File: config.mk
export PLATFORM = asap7
export DESIGN_NAME = mem_bus_sequencer_flat
export DESIGN_NICKNAME = d
export VERILOG_FILES = /design/src/rtl/mem_bus_sequencer_pkg.sv /design/src/rtl/mem_bus_sequencer_if.sv /design/src/rtl/mem_bus_sequencer_bus_timeout_ctr.sv /design/src/rtl/mem_bus_sequencer.sv /design/src/flat_wrapper.sv
export SDC_FILE = /design/constraint.sdc
export NUM_CORES = 1
export LEC_CHECK = 0
export BUFFER_PORTS_ARGS = -buffer_cell BUFx2_ASAP7_75t_R
export CAP_MARGIN = 10
export CORE_MARGIN = 1.2
export CORE_UTILIZATION = 42
export CORNER = BC
export CTS_CLUSTER_DIAMETER = 50
export CTS_CLUSTER_SIZE = 28
export DETAILED_ROUTE_END_ITERATION = 8
export HOLD_SLACK_MARGIN = 5.0
export MAX_ROUTING_LAYER = M5
export PLACE_DENSITY = 0.78
export SLEW_MARGIN = 0
export SYNTH_ARGS = -nofsm -noshare
export SYNTH_HDL_FRONTEND = slang
export SYNTH_SLANG_ARGS = --single-unit
export TNS_END_PERCENT = 1
File: constraint.sdc
# times in ps, capacitances in fF
create_clock -name clk -period 170 [get_ports clk]
set_input_delay 17 -clock clk [delete_from_list [all_inputs] [get_ports clk]]
set_output_delay 17 -clock clk [all_outputs]
set_load 0.5 [all_outputs]
File: src/rtl/mem_bus_sequencer_pkg.sv
`default_nettype none
`ifndef W_DATA
`define W_DATA 32
`endif
// +--------------------------------------------------------------------------+
// | Module      : mem_bus_sequencer_pkg                                      |
// | Description : Shared types and constants for the memory bus sequencer:  |
// |               FSM state encoding, default NOP word, address helpers.    |
// | Ports       : none (package)                                             |
// | Revision    : 1.0 - initial release                                      |
// +--------------------------------------------------------------------------+
package mem_bus_sequencer_pkg;

   typedef enum logic [2:0] {
      S_IDLE   = 3'd0,
      S_FETCH  = 3'd1,
      S_DECIDE = 3'd2,
      S_DATA   = 3'd3,
      S_COMMIT = 3'd4
   } state_t;

   // Instruction presented to decode after reset and after a fetch timeout.
   localparam logic [`W_DATA-1:0] C_NOP_WORD = '0;

   // The bus is word addressed: byte offset bits are forced to zero.
   function automatic logic [`W_DATA-1:0] word_align(input logic [`W_DATA-1:0] addr);
      return addr & ~(`W_DATA'(3));
   endfunction

   function automatic logic is_misaligned(input logic [1:0] byte_ofs);
      return byte_ofs != 2'b00;
   endfunction

endpackage
`default_nettype wire

File: src/rtl/mem_bus_sequencer_if.sv
`default_nettype none
`ifndef W_DATA
`define W_DATA 32
`endif
// +--------------------------------------------------------------------------+
// | Module      : mem_bus_sequencer_if                                       |
// | Description : Shared memory bus with a req/ack handshake.                |
// | Ports       : req/we/addr/wdata driven by the master,                   |
// |               rdata/ack driven by the slave (memory).                    |
// | Revision    : 1.0 - initial release                                      |
// +--------------------------------------------------------------------------+
interface mem_bus_sequencer_if;
   logic               req;
   logic               we;
   logic [`W_DATA-1:0] addr;
   logic [`W_DATA-1:0] wdata;
   logic [`W_DATA-1:0] rdata;
   logic               ack;

   modport master (output req, we, addr, wdata, input rdata, ack);
   modport slave  (input req, we, addr, wdata, output rdata, ack);
endinterface
`default_nettype wire

File: src/rtl/mem_bus_sequencer_bus_timeout_ctr.sv
`default_nettype none
// +--------------------------------------------------------------------------+
// | Module      : mem_bus_sequencer_bus_timeout_ctr                          |
// | Description : Wait counter for one bus transaction. Counts cycles in    |
// |               which a request is outstanding without ack and flags the  |
// |               cycle in which the TIMEOUT-th such cycle occurs.           |
// | Ports       : clk, rst   clock / async active-high reset                 |
// |               clear_i    force count to zero                             |
// |               en_i       request outstanding and not acknowledged        |
// |               expire_o   this cycle is the last allowed wait cycle       |
// | Revision    : 1.0 - initial release                                      |
// +--------------------------------------------------------------------------+
module mem_bus_sequencer_bus_timeout_ctr #(
   parameter int TIMEOUT = 255,   // must be >= 1 and < 2**W_TO
   parameter int W_TO    = 8
) (
   input  wire logic clk,
   input  wire logic rst,
   input  wire logic clear_i,
   input  wire logic en_i,
   output logic      expire_o
);

   localparam logic [W_TO-1:0] C_LAST = W_TO'(TIMEOUT - 1);

   logic [W_TO-1:0] count_q;
   logic [W_TO-1:0] count_d;

   always_comb begin
      count_d = count_q;
      if (clear_i) begin
         count_d = '0;
      end else if (en_i) begin
         count_d = count_q + W_TO'(1);
      end
   end

   always_ff @(posedge clk or posedge rst) begin
      if (rst) begin
         count_q <= '0;
      end else begin
         count_q <= count_d;
      end
   end

   // Expiry is gated by en_i so an ack in the final cycle takes priority.
   assign expire_o = en_i && (count_q == C_LAST);

endmodule
`default_nettype wire

File: src/rtl/mem_bus_sequencer.sv
`default_nettype none
`ifndef W_DATA
`define W_DATA 32
`endif
// +--------------------------------------------------------------------------+
// | Module      : mem_bus_sequencer                                          |
// | Description : Multi-cycle sequencer between a single-cycle core and one |
// |               shared req/ack memory bus. Each instruction is a fetch    |
// |               followed by an optional load/store; the core is stalled   |
// |               except for exactly one commit cycle per instruction.      |
// | Ports       : clk, rst        clock / async active-high reset           |
// |               if_addr_i       program counter (fetch address)           |
// |               ir_o            latched instruction word                  |
// |               dm_req_i        decoded load/store pending                 |
// |               dm_we_i         1 = store, 0 = load                         |
// |               dm_addr_i       data address                               |
// |               dm_wdata_i      store data                                 |
// |               dm_rdata_o      latched load data                          |
// |               stall_o         PC and architectural writes held           |
// |               bus             memory bus (master side)                   |
// |               bus_err_o       sticky timeout / misalignment flag         |
// | Revision    : 1.0 - initial release                                      |
// +--------------------------------------------------------------------------+
module mem_bus_sequencer
   import mem_bus_sequencer_pkg::*;
#(
   parameter int                 TIMEOUT  = 255,
   parameter int                 W_TO     = 8,
   parameter logic [`W_DATA-1:0] NOP_WORD = C_NOP_WORD
) (
   input  wire logic               clk,
   input  wire logic               rst,
   input  wire logic [`W_DATA-1:0] if_addr_i,
   output logic      [`W_DATA-1:0] ir_o,
   input  wire logic               dm_req_i,
   input  wire logic               dm_we_i,
   input  wire logic [`W_DATA-1:0] dm_addr_i,
   input  wire logic [`W_DATA-1:0] dm_wdata_i,
   output logic      [`W_DATA-1:0] dm_rdata_o,
   output logic                    stall_o,
   mem_bus_sequencer_if.master     bus,
   output logic                    bus_err_o
);

   state_t             state_q, state_d;
   logic [`W_DATA-1:0] ir_q, ir_d;
   logic [`W_DATA-1:0] dm_rdata_q, dm_rdata_d;
   logic               bus_err_q, bus_err_d;

   logic               w_bus_active;
   logic               w_to_en;
   logic               w_to_expire;

   // The request is a pure function of state, so reset drops it
   // asynchronously together with the state register.
   assign w_bus_active = (state_q == S_FETCH) || (state_q == S_DATA);
   assign bus.req      = w_bus_active;
   assign w_to_en      = w_bus_active && !bus.ack;

   // Counter is held clear whenever no request is outstanding, which makes
   // it zero on every entry to FETCH or DATA.
   mem_bus_sequencer_bus_timeout_ctr #(
      .TIMEOUT (TIMEOUT),
      .W_TO    (W_TO)
   ) u_timeout (
      .clk      (clk),
      .rst      (rst),
      .clear_i  (!w_bus_active),
      .en_i     (w_to_en),
      .expire_o (w_to_expire)
   );

   always_comb begin
      state_d    = state_q;
      ir_d       = ir_q;
      dm_rdata_d = dm_rdata_q;
      bus_err_d  = bus_err_q;
      bus.we     = 1'b0;
      bus.addr   = '0;
      bus.wdata  = '0;
      stall_o    = 1'b1;

      case (state_q)
         S_IDLE: begin
            state_d = S_FETCH;
         end

         S_FETCH: begin
            bus.addr = word_align(if_addr_i);
            if (bus.ack) begin
               ir_d    = bus.rdata;
               state_d = S_DECIDE;
            end else if (w_to_expire) begin
               ir_d      = NOP_WORD;
               bus_err_d = 1'b1;
               state_d   = S_COMMIT;
            end
         end

         // One idle bus cycle so decode can see the new ir before dm_req
         // is sampled.
         S_DECIDE: begin
            if (dm_req_i) begin
               if (is_misaligned(dm_addr_i[1:0])) begin
                  bus_err_d = 1'b1;
                  state_d   = S_COMMIT;
               end else begin
                  state_d   = S_DATA;
               end
            end else begin
               state_d = S_COMMIT;
            end
         end

         S_DATA: begin
            bus.we    = dm_we_i;
            bus.addr  = word_align(dm_addr_i);
            bus.wdata = dm_wdata_i;
            if (bus.ack) begin
               if (!dm_we_i) begin
                  dm_rdata_d = bus.rdata;
               end
               state_d = S_COMMIT;
            end else if (w_to_expire) begin
               bus_err_d = 1'b1;
               state_d   = S_COMMIT;
            end
         end

         S_COMMIT: begin
            stall_o = 1'b0;
            state_d = S_FETCH;
         end

         default: begin
            state_d = S_IDLE;
         end
      endcase
   end

   always_ff @(posedge clk or posedge rst) begin
      if (rst) begin
         state_q    <= S_IDLE;
         ir_q       <= NOP_WORD;
         dm_rdata_q <= '0;
         bus_err_q  <= 1'b0;
      end else begin
         state_q    <= state_d;
         ir_q       <= ir_d;
         dm_rdata_q <= dm_rdata_d;
         bus_err_q  <= bus_err_d;
      end
   end

   assign ir_o       = ir_q;
   assign dm_rdata_o = dm_rdata_q;
   assign bus_err_o  = bus_err_q;

endmodule
`default_nettype wire

File: src/flat_wrapper.sv
// flat-port wrapper written by rule: the top's interface ports become plain ports
module mem_bus_sequencer_flat import mem_bus_sequencer_pkg::*;
#(
   parameter int                 TIMEOUT  = 255,
   parameter int                 W_TO     = 8,
   parameter logic [`W_DATA-1:0] NOP_WORD = C_NOP_WORD
)
  (clk, rst, if_addr_i, ir_o, dm_req_i, dm_we_i, dm_addr_i, dm_wdata_i, dm_rdata_o, stall_o, bus_err_o, bus_req, bus_we, bus_addr, bus_wdata, bus_rdata, bus_ack);
  mem_bus_sequencer_if bus_i ();
  input  wire logic clk;
  input  wire logic rst;
  input  wire logic [`W_DATA-1:0] if_addr_i;
  output logic      [`W_DATA-1:0] ir_o;
  input  wire logic dm_req_i;
  input  wire logic dm_we_i;
  input  wire logic [`W_DATA-1:0] dm_addr_i;
  input  wire logic [`W_DATA-1:0] dm_wdata_i;
  output logic      [`W_DATA-1:0] dm_rdata_o;
  output logic stall_o;
  output logic bus_err_o;
  output wire logic [$bits(bus_i.req)-1:0] bus_req;
  output wire logic [$bits(bus_i.we)-1:0] bus_we;
  output wire logic [$bits(bus_i.addr)-1:0] bus_addr;
  output wire logic [$bits(bus_i.wdata)-1:0] bus_wdata;
  input wire logic [$bits(bus_i.rdata)-1:0] bus_rdata;
  input wire logic [$bits(bus_i.ack)-1:0] bus_ack;
  assign bus_req = bus_i.req;
  assign bus_we = bus_i.we;
  assign bus_addr = bus_i.addr;
  assign bus_wdata = bus_i.wdata;
  assign bus_i.rdata = bus_rdata;
  assign bus_i.ack = bus_ack;
  mem_bus_sequencer #(.TIMEOUT(TIMEOUT), .W_TO(W_TO), .NOP_WORD(NOP_WORD)) u_core (.clk(clk), .rst(rst), .if_addr_i(if_addr_i), .ir_o(ir_o), .dm_req_i(dm_req_i), .dm_we_i(dm_we_i), .dm_addr_i(dm_addr_i), .dm_wdata_i(dm_wdata_i), .dm_rdata_o(dm_rdata_o), .stall_o(stall_o), .bus(bus_i), .bus_err_o(bus_err_o));
endmodule
## After elaboration in Yosys (flattened, before gate mapping)

Index checks and enable logic that the tools add are counted.

- Register bits after elaboration: 76
- Bits in latches: 0
- Memory bits (writable): 0
- ROM bits: 0
- Input bits: 133
- Logic and storage cells: 49
- Memories kept: 0

- Add/subtract/negate cells: 1
- Multipliers: 0
- Divide/modulo/power cells: 0
- Order comparisons: 0
- Equality and inequality tests: 10
- Shifts and indexed selects: 0
- Muxes and demuxes: 19
- Bitwise gates (word level): 1
- Reduce and logical (&&, ||, !) cells: 13

Operators by type and width:

| cell | count |
|---|---|
| $mux W32 | 3 |
| $pmux W32 S2 | 1 |
| $mux W8 | 2 |
| $mux W3 | 5 |
| $pmux W3 S4 | 1 |
| $add A8 B1 Y8 const B | 1 |
| $eq A8 B8 Y1 const B | 1 |
| $eq A3 B2 Y1 const B | 2 |
| $mux W1 | 6 |
| $ne A2 B2 Y1 const B | 3 |
| $reduce_bool A2 Y1 | 3 |
| $reduce_and A5 Y1 | 1 |
| $ne A2 B1 Y1 const B | 2 |
| $reduce_or A2 Y1 | 2 |
| $eq A3 B1 Y1 const B | 1 |
| $eq A3 B3 Y1 const B | 1 |
| $logic_not A3 Y1 | 1 |
| $reduce_and A3 Y1 | 1 |
| $logic_and A1 B1 Y1 | 2 |
| $pmux W1 S2 | 1 |
| $reduce_and A2 Y1 | 1 |
| $logic_not A1 Y1 | 1 |
| $logic_or A1 B1 Y1 | 1 |
| $not A1 Y1 | 1 |

## Depth between registers and ports, before layout

Gate-level depths: netlist of run 1.

- Depth after elaboration: 7
- Gate-level depth with buffers: 7
- Depth with buffers taken out: 4

## By module

A second synthesis of run 1 with hierarchy kept.

- Cells, all modules: 450
- Area total of the unflattened synthesis: 61.061 µm²

By module, submodules not included:

| module | times used | cells an instance | area each (µm²) |
|---|---|---|---|
| mem_bus_sequencer | 1 | 410 | 54.967 |
| mem_bus_sequencer_bus_timeout_ctr | 1 | 40 | 6.094 |

## Worst setup path before layout of run 1

OpenSTA, ideal clock, no wires.

- Path type: flip-flop to flip-flop
- Start: reg u_core.state_q[1]
- End: reg u_core.dm_rdata_q[10], in the netlist u_core.dm_rdata_o[10]
- Library setup time: 14.6 ps
- Arrival: 149.8 ps
- Data required time: 155.4 ps
- Path slack: 5.6 ps
- Cell stages (with the launch flop): 6
- Buffers on the path: 2
- Period minus slack after synthesis: 164.4 ps
- Cells stage by stage: DFFASRHQNx1 -> OR5x1 -> BUFx6f -> BUFx12f -> NAND2x1 -> OA21x2

- Cells in the longest elaborated chain, start to end: 2

RTL lines:

| element | line | text |
|---|---|---|
| start: declaration | mem_bus_sequencer.sv:45 | `state_t state_q, state_d;` |
| start signal: assignment | mem_bus_sequencer.sv:148 | `state_q <= state_d;` |
| $eq A3 B2 Y1 | mem_bus_sequencer.sv:83 | `case (state_q)` |
| $reduce_and A3 Y1 (no line) | -- |  |
| end signal: assignment | mem_bus_sequencer.sv:150 | `dm_rdata_q <= dm_rdata_d;` |
| end: declaration | mem_bus_sequencer.sv:47 | `` logic [`W_DATA-1:0] dm_rdata_q, dm_rdata_d; `` |

No other way between the ends.
A chain may end at the register's enable or synchronous reset.

## Worst setup path in the final report of run 1

- Start: reg u_core.state_q[1]
- End: out bus_addr[8]

- Cells in the longest elaborated chain, start to end: 2

RTL lines:

| element | line | text |
|---|---|---|
| $eq A3 B2 Y1 / $eq A3 B1 Y1 (equally long branches) | mem_bus_sequencer.sv:83 |  |
| $pmux W32 S2 * | mem_bus_sequencer.sv:83 |  |
| end: declaration | flat_wrapper.sv:23 | `output wire logic [$bits(bus_i.addr)-1:0] bus_addr;` |

Every way passes the cells marked *; elsewhere a longest branch is shown, timed or not.

==> summary.txt, run 1 <==
GRT Max-Usage Layer -> M2
CP most frequent cell -> AND2x2
Sequential share of the synthesized area -> 47.03%
Yosys top cell by area -> DFFASRHQNx1
Slew at the pin closest to its max-slew limit -> 45.11 ps
GRT M2 Usage -> 22.26%
Drt pass-1 iters -> 3
Hold Crit Class -> in2reg
Setup crit end kind -> output port
Total Power -> 4056 uW
Syn Std Cell Area -> 61.27 um2
Critical path origin -> u_core.state_q[1]$_DFF_PP0_
Mapped Cells -> 453
WP data required -> 153 ps
Crit-path max cell delay -> 49 ps
I/O pins -> 265
Root Buffer -> BUFx4
Outcome -> finished with violations
Final ANT Viol Nets -> 0
Worst slack, placed -> -0.2596 ps
Register Area -> 28.81 um2
Share of cells above drive strength 1 -> 56.43%
Final worst slack -> -40.70 ps
Clock Skew -> 2.731 ps
Top post-synthesis cells by area -> DFFASRHQNx1, AND2x2, AO32x1
Die area -> 209.6 um2
Via Count -> 5,983
Final max-slew violation count -> 0
Syn-to-layout area delta -> 54.09%
Routed length per instance -> 1.902 um
GRT M4 Usage -> 6.858%
Commonest non-fill, non-tap cells in the layout -> BUFx2, DFFASRHQNx1, TIEHIx1, INVx1, AND2x2
Via density per instance -> 6.187
Post-route setup TNS -> -3440 ps
Post-route minimum period -> 210.7 ps
First-pass GRT wire length -> 2.901 mm
Multi-input logic area -> 25.40 um2
Largest delay share family, worst path -> buffers and inverters
Fin cells -> 967
Final hold vios -> 0
Violated checks -> setup timing
Total CTS buffers -> 9
Commonest non-fill, non-tap cell in the layout -> BUFx2
Slowest cell on the critical path -> DFFASRHQNx1
Total global routing overflow -> 0
Area of the core -> 142.4 um2
Worst setup SP type -> flip-flop
Buffers & Inverters on Critical Path -> 3
Crit Path Category -> reg2out
Syn Area/Cell -> 0.1352 um2
CTS tree -> built
CP max FO -> 15
Synth warn -> 1
Port bufs -> 260
GPL Wtd Cong -> 0.6467
CTS max path bufs -> 2
Vias in the first global route -> 5,946
Power Density -> 42,970 nW/um2
Final Setup Violations -> 129
Final Cycle Share -> 123.9%
Iter 0 DRT Violations -> 53
Layout Nets -> 1,007
Initial Utilization -> 43.02%
Clk slew on worst S/H paths -> 19 ps
Residual DRC count -> 0
Tot GR Track Use -> 13.99%
RSZ-0062 raised after global routing -> yes
Util after Layout -> 66.29%
Placed insts -> 869
Clock sinks -> 76
H-tree depth -> 3
Routed WL -> 1.839 mm
Min-delay src -> bus_rdata[22]
Die H -> 14.48 um
P_leak -> 0.05184 uW
Antenna cells -> 0
Synth Register Bits -> 76
CP Data Arrival Time -> 194 ps
Die W -> 14.48 um
Rows -> 44
Worst slew margin -> 85.90%
M3 Resource Use GR -> 19.89%
Cell Chain, Critical Path -> BUFx3 -> BUFx6f -> AND2x2 -> AO21x1 -> AND2x2 -> BUFx2
Clk Latency, worst-skew pair -> 47 ps
Fmax -> 4746 MHz
Final HPWL DP -> 1.401 mm
Max Cap Viol -> 0
Yosys cell types -> 31
Layout filler cell count -> 723
Synth top area share -> 47.03%
Largest net degree at the start of global routing -> 25
R2r startpoint -> u_core.state_q[1]$_DFF_PP0_
VDD IR max -> 9.447 mV
[tightest hold or removal path: stages]
cell    delay (ps)
BUFx2           11
BUFx2           12
BUFx2           13
AO32x1          16
[worst paths after layout]
| check | endpoint | slack, ps | cells past startpoint |
|---|---|---|---|
| worst max-delay path | bus_addr[8] | -41 | 6 |
| worst min-delay path | u_core.ir_o[22]$_DFFE_PP0P_ | 7 | 4 |
| worst max register to register | u_core.dm_rdata_o[15]$_DFFE_PP0P_ | -29 | 6 |
| worst min register to register | u_core.ir_o[3]$_DFFE_PP0P_ | 46 | 2 |
| max in group asynchronous | u_core.ir_o[14]$_DFFE_PP0P_ | 138 | 5 |
| min in group asynchronous | u_core.u_timeout.count_q[2]$_DFFE_PP0P_ | 9 | 5 |
[sequential cells by signal, indices dropped and copies added (netlist names)]
signal                    cells
u_core.bus_err_o              1
u_core.dm_rdata_o            32
u_core.ir_o                  32
u_core.state_q                3
u_core.u_timeout.count_q      8
[Yosys cell counts]
master,instances
INVx1,71
OAI21x1,1
OR2x4,1
INVx2,2
DFFASRHQNx1,76
AND3x2,1
BUFx2,24
OR2x2,2
AO221x1,2
AND3x1,41
NOR2x1,4
OR3x2,1
BUFx12f,3
BUFx3,2
TIELOx1,1
AND2x6,1
AO32x1,33
BUFx4f,2
NAND2x1,38
AND5x1,1
XOR2x2,2
AO21x1,32
AND2x2,63
BUFx6f,6
OA21x2,32
OR3x1,3
AND4x1,2
OR5x1,3
AND3x4,1
TIEHIx1,1
OR4x1,1
[routing by layer]
metal,vias up,wire length [um]
M1,2249,-
M2,3099,617
M3,536,825
M4,99,307
M5,0,88
M6,0,0
M7,-,0
[layout make-up]
class                      instances  share of cell area, %
sequential                        76                  30.52
timing repair buffer             370                  30.52
multi-input combinational        265                  26.90
tie                               78                  3.614
inverter                          73                  3.475
tap                               88                  2.718
clock buffer                      13                  1.900
clock inverter                     3                 0.3089
timing repair inverter             1                0.04633
[through the flow]
step / cell area (um2) / hold slack (ps)
floorplan: 64.59 / 21.54
global placement: 85.56 / 27.16
detailed placement: 85.56 / 27.24
CTS: 94.20 / 5.368
global route: 94.41 / 5.124
finish: 94.41 / 6.895
[power breakdown]
group / total [uW] / switching (uW) / internal [uW]
registers: 1260 / 167 / 1090
logic: 2270 / 947 / 1320
clock network: 531 / 247 / 284
[cells by family after synthesis]
kind of cell / count (synthesis) / synth area share [%]
XOR/XNOR: 2 / 0.5236
other: 2 / 0.1428
flip-flops: 76 / 47.03
buffers and inverters: 110 / 11.49
AND/OR/NAND/NOR: 163 / 23.96
AO/OA/AOI/OAI: 100 / 16.85
[what timing repair did]
item                                    CTS  global route
pin swaps                                33             8
resized for setup                        23             4
endpoints found under the setup margin   91           133
endpoints found under the hold margin    80             1
setup buffers                             3             0
cloned                                    8             0
hold buffers                             70             1
Power figures use the tool's default switching activity.
==> run 2: changes to the inputs <==
--- a/config.mk
+++ b/config.mk
@@ -19,5 +19,7 @@
 export SLEW_MARGIN = 0
 export SYNTH_ARGS = -nofsm -noshare
 export SYNTH_HDL_FRONTEND = slang
+export SYNTH_HIERARCHICAL = 1
+export SYNTH_MINIMUM_KEEP_SIZE = 0
 export SYNTH_SLANG_ARGS = --single-unit
 export TNS_END_PERCENT = 1
==> run 2 against run 1 <==
The run still ends with setup timing unresolved. Combinational power up 5%. Non-clock buffer count up 37. Clock skew up 0.26 ps. Sequential power about the same. Wire length up 6.4%. Sequential cell count unchanged. Synthesized area down 0.33%. Sequential share of layout area down 1.5 points. Via count up 1.5%. Core utilization up 3.4 points. Clock power down 15%. First-iteration DRC count rose to 2.7 times the previous value. Critical endpoint is now bus_wdata[4].
==> summary.txt, run 2 <==
P_leak -> 0.05591 uW (+7.9%)
Syn Std Cell Area -> 61.06 um2 (-0.33%)
Yosys cell types -> 33 (+6.5%)
Rows -> 44 (unchanged)
Count leader, synth -> AND2x2
Util after Layout -> 69.72% (+3.4 points)
CP Data Arrival Time -> 204 ps (+10 ps)
Outcome -> finished with violations
Commonest non-fill, non-tap cells in the layout -> BUFx2, AND2x2, DFFASRHQNx1, TIEHIx1, INVx1
WP data required -> 153 ps (about the same)
Mapped Cells -> 450 (-0.66%)
P_sw -> 1376 uW (+1.1%)
Fin cells -> 1,009 (+4.3%)
Initial Utilization -> 42.87% (-0.14 points)
Placed insts -> 881 (+1.4%)
Final Setup Violations -> 139 (+7.8%)
Synth top area share -> 47.18% (+0.16 points)
Clk Latency, worst-skew pair -> 47 ps (about the same)
H-tree depth -> 3 (unchanged)
Die W -> 14.46 um (-0.14%)
Via density per instance -> 6.018 (-2.7%)
Syn-to-layout area delta -> 62.61%
RSZ-0062 raised after global routing -> yes
Layout Nets -> 1,049 (+4.2%)
I/O pins -> 265 (unchanged)
Top post-synthesis cells by area -> DFFASRHQNx1, AND2x2, AO22x1
Antenna cells -> 0 (unchanged)
Clk slew on worst S/H paths -> 19 ps (about the same)
Sequential Power Share -> 30.1% (-0.9 points)
Max Cap Viol -> 0 (unchanged)
Residual DRC count -> 0 (unchanged)
Via Count -> 6,072 (+1.5%)
Syn Area/Cell -> 0.1357 um2 (+0.33%)
Combinational Power Share -> 58.8% (+2.9 points)
Die H -> 14.46 um (-0.14%)
CTS tree -> built
Tot GR Track Use -> 14.71% (+0.72 points)
Crit-path max cell delay -> 50 ps (about the same)
Hold Crit Class -> in2async
Routed length per instance -> 1.940 um (+2.0%)
Worst setup SP type -> flip-flop
Final max-slew violation count -> 0 (unchanged)
Sw frac -> 33.80% (+0.24 points)
Die area -> 209.0 um2 (-0.28%)
Final ANT Viol Nets -> 0 (unchanged)
Cell Chain, Critical Path -> INVx3 -> BUFx6f -> BUFx6f -> AND3x4 -> BUFx6f -> AND2x4 -> BUFx6f
Post-synth top cells -> AND2x2, DFFASRHQNx1, INVx1
Power Density -> 41,000 nW/um2 (-4.6%)
Worst slew margin -> 74.65% (-11 points)
Total CTS buffers -> 9 (unchanged)
Synth Register Bits -> 76 (unchanged)
Ys flop type -> DFFASRHQNx1
M4 wire len -> 285 um (-7.2%)
Clock sinks -> 76 (unchanged)
Drt pass-1 iters -> 4 (+1)
Area of the core -> 142.4 um2 (unchanged)
Slowest cell on the critical path -> DFFASRHQNx1
Routed WL -> 1.957 mm (+6.4%)
Violated checks -> setup timing
Final worst slack -> -50.77 ps (-10.07 ps)
Int Power -> 2695 uW (about the same)
Root Buffer -> BUFx4
WL M2 -> 635 um (+2.9%)
VDD IR max -> 8.528 mV (-9.7%)
Final hold vios -> 0 (unchanged)
Crit Path Category -> reg2out
First-pass GRT wire length -> 3.038 mm (+4.7%)
Total Power -> 4071 uW (+0.35%)
Clock Skew -> 2.992 ps (+0.2614 ps)
CTS max path bufs -> 2 (unchanged)
CP most frequent cell -> BUFx6f
M3 WL -> 869 um (+5.3%)
Total global routing overflow -> 0 (unchanged)
Setup crit end kind -> output port
Slew at the pin closest to its max-slew limit -> 81.12 ps (+36.01 ps)
Sequential share of the synthesized area -> 47.18% (+0.16 points)
Largest net degree at the start of global routing -> 33 (+32%)
Share of cells above drive strength 1 -> 62.11% (+5.7 points)
Clk pwr share -> 11.1% (-2.0 points)
Post-route setup TNS -> -4647 ps (-1207 ps)
Port bufs -> 260 (unchanged)
Hold slack -> 7.486 ps (+0.5908 ps)
Synth warn -> 34 (+33)
Asr flop ratio synth -> 100.0% (unchanged)
Iter 0 DRT Violations -> 141 (+170%)
CP max FO -> 8 (-7)
Final Cycle Share -> 129.9% (+5.9 points)
Post-route minimum period -> 220.8 ps (+10.07 ps)
Final HPWL DP -> 1.449 mm (+3.4%)
Vias in the first global route -> 5,869 (-1.3%)
Yosys top cell by area -> DFFASRHQNx1
Fmax -> 4530 MHz (-4.6%)
Commonest non-fill, non-tap cell in the layout -> BUFx2
GPL Wtd Cong -> 0.7248 (+12%)
==> run 2: changes by cell type in the layout (fill, tap and decap cells not counted), sizes merged, moves of 3 or more <==
cell	previous run	this run
AND3	43	7
BUF	383	419
AND2	64	99
INV	77	80
AO32	33	1
AO22	0	33
==> run 2: power by group through the flow <==
stage / clock network (uW) / logic [uW] / registers (uW)
after global routing: 476 / 2500 / 1240
after CTS: 456 / 2350 / 1220
after floorplan: 0 / 1320 / 1240
after detailed placement: 0 / 2130 / 1240
after global placement: 0 / 2100 / 1240
final: 452 / 2390 / 1230
==> run 2: layout make-up <==
| class | count | area (um2) |
|---|---|---|
| fillers | 681 | 43.13 |
| repair buffers | 407 | 31.78 |
| flip-flops and latches | 76 | 28.81 |
| multi-input cells | 267 | 27.31 |
| inverters | 77 | 3.485 |
| tie cells | 78 | 3.412 |
| well taps | 88 | 2.566 |
| clock buffers | 12 | 1.341 |
| clock inverters | 4 | 0.5832 |
==> run 2: worst paths after layout <==
| path | from | cells after the start | slack [ps] | endpoint |
|---|---|---|---|---|
| worst max-delay path | u_core/state_q[0]$_DFF_PP0_ | 7 | -51 | bus_wdata[4] |
| worst min-delay path | rst | 4 | 7 | u_core/ir_o[22]$_DFFE_PP0P_ |
| worst min register to register | u_core/dm_rdata_o[22]$_DFFE_PP0P_ | 2 | 48 | u_core/dm_rdata_o[22]$_DFFE_PP0P_ |
| worst max register to register | u_core/u_timeout/count_q[5]$_DFFE_PP0P_ | 7 | -33 | u_core/ir_o[30]$_DFFE_PP0P_ |
| max in group asynchronous | rst | 5 | 106 | u_core/ir_o[1]$_DFFE_PP0P_ |
| min in group clk | dm_addr_i[1] | 4 | 10 | u_core/bus_err_o$_DFFE_PP0P_ |
==> run 2: critical path, delay by kind of cell (launching register included) <==
kind | cells | cell delay (ps)
flops | 1 | 50
simple gates | 2 | 38
buf+inv | 5 | 64
==> run 2: timing repair <==
action / 4_1_cts / 5_1_grt
resized for setup: 50 / 9
setup buffers: 3 / 1
pin swaps: 18 / 1
hold buffers: 101 / 3
endpoints found under the hold margin: 94 / 4
setup endpoints to repair: 137 / 139
cloned: 4 / 0
==> run 2: cells by family (layout without fill, tap and decap cells) <==
| family | count (synthesis) | in the layout | synth area share [%] |
|---|---|---|---|
| other cells | 3 | 78 | 0.2149 |
| buf+inv | 104 | 500 | 10.00 |
| xor+xnor | 3 | 3 | 0.8118 |
| simple gates | 157 | 157 | 22.92 |
| compound gates | 107 | 107 | 18.86 |
| flops | 76 | 76 | 47.18 |
==> run 2: through the flow <==
stage | setup slack (ps) | area, um2
2_1_floorplan | -37.30 | 64.68
3_3_place_gp | -28.30 | 86.98
3_5_place_dp | -30.60 | 86.98
4_1_cts | -48.88 | 98.59
5_1_grt | -57.19 | 99.29
6_report | -50.77 | 99.29
==> run 2: metal layers <==
| metal | vias to the layer above | GRT usage (%) | share of wire [%] |
|---|---|---|---|
| M6 | 0 | - | 0 |
| M1 | 2267 | - | - |
| M3 | 561 | 21.24 | 44 |
| M4 | 178 | 5.862 | 15 |
| M2 | 3066 | 23.54 | 32 |
| M7 | - | - | 0 |
| M5 | 0 | 5.198 | 8.5 |
==> run 3: changes to the inputs <==
--- a/config.mk
+++ b/config.mk
@@ -5,17 +5,18 @@
 export SDC_FILE = /design/constraint.sdc
 export NUM_CORES = 1
 export LEC_CHECK = 0
+export ABC_AREA = 1
 export BUFFER_PORTS_ARGS = -buffer_cell BUFx2_ASAP7_75t_R
 export CAP_MARGIN = 10
 export CORE_MARGIN = 1.2
-export CORE_UTILIZATION = 42
+export CORE_UTILIZATION = 45
 export CORNER = BC
 export CTS_CLUSTER_DIAMETER = 50
 export CTS_CLUSTER_SIZE = 28
 export DETAILED_ROUTE_END_ITERATION = 8
 export HOLD_SLACK_MARGIN = 5.0
 export MAX_ROUTING_LAYER = M5
-export PLACE_DENSITY = 0.78
+export PLACE_DENSITY = 0.8
 export SLEW_MARGIN = 0
 export SYNTH_ARGS = -nofsm -noshare
 export SYNTH_HDL_FRONTEND = slang
==> run 3 against run 2 <==
The flow still finishes with violations (setup timing). Setup slack got worse by 0.082 ps. Sequential cell count did not move. Clock power rose by 25%. Clock-buffer cell count rose by 3. Critical path type unchanged. Critical endpoint is now bus_addr[27].
==> summary.txt, run 3 <==
Setup crit end kind -> output port
Drt pass-1 iters -> 4 (unchanged)
Syn Area/Cell -> 0.1295 um2 (-4.6%)
RSZ-0062 raised after global routing -> yes
Synth Register Bits -> 76 (unchanged)
Port bufs -> 260 (unchanged)
Final Setup Violations -> 140 (+0.72%)
Fin cells -> 1,146 (+14%)
Sequential Power Share -> 25.8% (-4.3 points)
GRT M2 Usage -> 23.62% (+0.084 points)
Routed length per instance -> 1.917 um (-1.2%)
Residual DRC count -> 0 (unchanged)
Slew at the pin closest to its max-slew limit -> 85.63 ps (+4.508 ps)
P_sw -> 1790 uW (+30%)
I/O pins -> 265 (unchanged)
Die W -> 15.23 um (+5.3%)
Root Buffer -> BUFx4
Total CTS buffers -> 9 (unchanged)
Yosys top cell by area -> DFFASRHQNx1
GRT Max-Usage Layer -> M2
Area of the core -> 158.3 um2 (+11%)
Final HPWL DP -> 1.671 mm (+15%)
Final worst slack -> -50.85 ps (-0.08200 ps)
Clk slew on worst S/H paths -> 17 ps (about the same)
Die area -> 232.0 um2 (+11%)
End of the worst hold path -> u_core/ir_o[9]$_DFFE_PP0P_
Fmax -> 4528 MHz (about the same)
Total Power -> 4460 uW (+9.6%)
VDD IR max -> 9.763 mV (+14%)
Final Cycle Share -> 129.9% (about the same)
Tot GR Track Use -> 14.86% (+0.15 points)
Clock Skew -> 2.490 ps (-0.5023 ps)
P_leak -> 0.06033 uW (+7.9%)
Asr flop ratio synth -> 100.0% (unchanged)
First-pass GRT wire length -> 3.343 mm (+10%)
WP data required -> 153 ps (about the same)
Via density per instance -> 5.869 (-2.5%)
Commonest non-fill, non-tap cell in the layout -> BUFx2
Synth warn -> 34 (unchanged)
Initial Utilization -> 46.80% (+3.9 points)
Hold Crit Class -> in2reg
Reg2reg setup slack -> -39 ps (-6 ps)
R2r startpoint -> u_core/state_q[2]$_DFF_PP0_
CP max FO -> 7 (-1)
Placed insts -> 1,025 (+16%)
Worst r2r path cells -> 10 (+3)
Min-delay src -> bus_rdata[9]
H-tree depth -> 3 (unchanged)
Outcome -> finished with violations
Post-synth top cells -> INVx1, OAI21x1, DFFASRHQNx1
M3 Resource Use GR -> 23.22% (+2.0 points)
Crit Path Category -> reg2out
Rows -> 46 (+4.5%)
Yosys cell types -> 25 (-24%)
Violated checks -> setup timing
Post-route minimum period -> 220.9 ps (+0.08200 ps)
Hold slack -> 6.458 ps (-1.029 ps)
Combinational Power Share -> 61.6% (+2.8 points)
Via Count -> 6,726 (+11%)
Routed WL -> 2.197 mm (+12%)
Syn-to-layout area delta -> 53.55%
Clock sinks -> 76 (unchanged)
Post-route setup TNS -> -4760 ps (-113.3 ps)
Reg2reg end -> u_core/ir_o[19]$_DFFE_PP0P_
Vias in the first global route -> 6,579 (+12%)
CP Data Arrival Time -> 204 ps (about the same)
Synth top area share -> 38.89% (-8.3 points)
Final ANT Viol Nets -> 0 (unchanged)
Worst slew margin -> 73.24% (-1.4 points)
Largest net degree at the start of global routing -> 23 (-30%)
Hold depth -> 5
Layout Nets -> 1,182 (+13%)
Commonest non-fill, non-tap cells in the layout -> BUFx2, INVx1, OAI21x1, DFFASRHQNx1, TIEHIx1
Sw frac -> 40.13% (+6.3 points)
Final max-slew violation count -> 0 (unchanged)
Power Density -> 39,210 nW/um2 (-4.4%)
Top post-synthesis cells by area -> DFFASRHQNx1, OAI21x1, INVx1
Antenna cells -> 0 (unchanged)
Clk pwr share -> 12.6% (+1.5 points)
CTS max path bufs -> 2 (unchanged)
Int Power -> 2670 uW (-0.91%)
Worst setup SP type -> flip-flop
Die H -> 15.23 um (+5.3%)
Sequential share of the synthesized area -> 38.89% (-8.3 points)
Iter 0 DRT Violations -> 94 (-33%)
Final hold vios -> 0 (unchanged)
Total global routing overflow -> 0 (unchanged)
Share of cells above drive strength 1 -> 48.58% (-14 points)
Syn Std Cell Area -> 74.08 um2 (+21%)
Ys flop type -> DFFASRHQNx1
GRT M4 Usage -> 3.884% (-2.0 points)
Max Cap Viol -> 0 (unchanged)
Clk Latency, worst-skew pair -> 48 ps (about the same)
Mapped Cells -> 572 (+27%)
Worst slack, placed -> -18.48 ps (+12.12 ps)
Count leader, synth -> INVx1
GPL Wtd Cong -> 0.5806 (-20%)
CTS tree -> built
==> run 3: repair_timing <==
item                                    CTS  global route
pin swaps                                16             4
endpoints found under the hold margin    95             4
endpoints found under the setup margin  139           140
hold buffers                             88             4
setup buffers                             7             0
gates resized for setup                  21             2
cloned                                    6             0
==> run 3: logic make-up (layout without fill, tap and decap cells) <==
group	Yosys count	after routing	share of synthesized area (%)
simple gates	175	176	27.32
other cells	3	78	0.1771
compound gates	138	138	20.45
buf+inv	180	586	13.17
flops	76	76	38.89
==> run 3: critical path: stages, from the launching register on <==
cell and delay (ps):
DFFASRHQNx1 44, BUFx3 19, INVx6 6, BUFx12f 13
NOR3x2 18, BUFx6f 21, AO21x1 19, BUFx3 14
==> run 3: cell type report <==
type                    instances  area (um2)
repair buffers                425       34.03
flip-flops and latches         76       28.81
clock inverters                 1     0.08748
well taps                      92       2.683
fillers                       789       44.53
inverters                     145       6.532
clock buffers                  15       2.100
tie cells                      78       3.412
multi-input cells             314       36.10
==> run 3: power by group through the flow <==
| stage | Combinational, uW | Clock [uW] | Sequential [uW] |
|---|---|---|---|
| after floorplan | 1640 | 0 | 1180 |
| after global placement | 2550 | 0 | 1170 |
| after detailed placement | 2570 | 0 | 1180 |
| after CTS | 2750 | 567 | 1150 |
| after global routing | 2880 | 585 | 1160 |
| final | 2750 | 563 | 1150 |
==> run 3: worst max path at each step <==
stage | start | endpoint | cells after the start
after floorplan | u_core/state_q[2]$_DFF_PP0_ | u_core/ir_o[0]$_DFFE_PP0P_ | 8
after global placement | u_core/state_q[2]$_DFF_PP0_ | u_core/ir_o[9]$_DFFE_PP0P_ | 8
after detailed placement | u_core/state_q[2]$_DFF_PP0_ | u_core/ir_o[9]$_DFFE_PP0P_ | 8
after CTS | u_core/state_q[2]$_DFF_PP0_ | bus_addr[27] | 7
after global routing | u_core/state_q[2]$_DFF_PP0_ | bus_wdata[15] | 7
final | u_core/state_q[2]$_DFF_PP0_ | bus_addr[27] | 7
==> run 3: routing by layer <==
layer	vias up	wire length, um
M7	-	0
M4	165	244
M2	3470	733
M5	0	198
M3	496	1020
M1	2595	-
M6	0	0
==> run 3: stage by stage <==
step	util [%]	area, um2
after CTS	71.67	113.4
final	71.87	113.8
after global routing	71.87	113.8
after floorplan	-	77.96
after global placement	64.96	102.8
after detailed placement	64.96	102.8
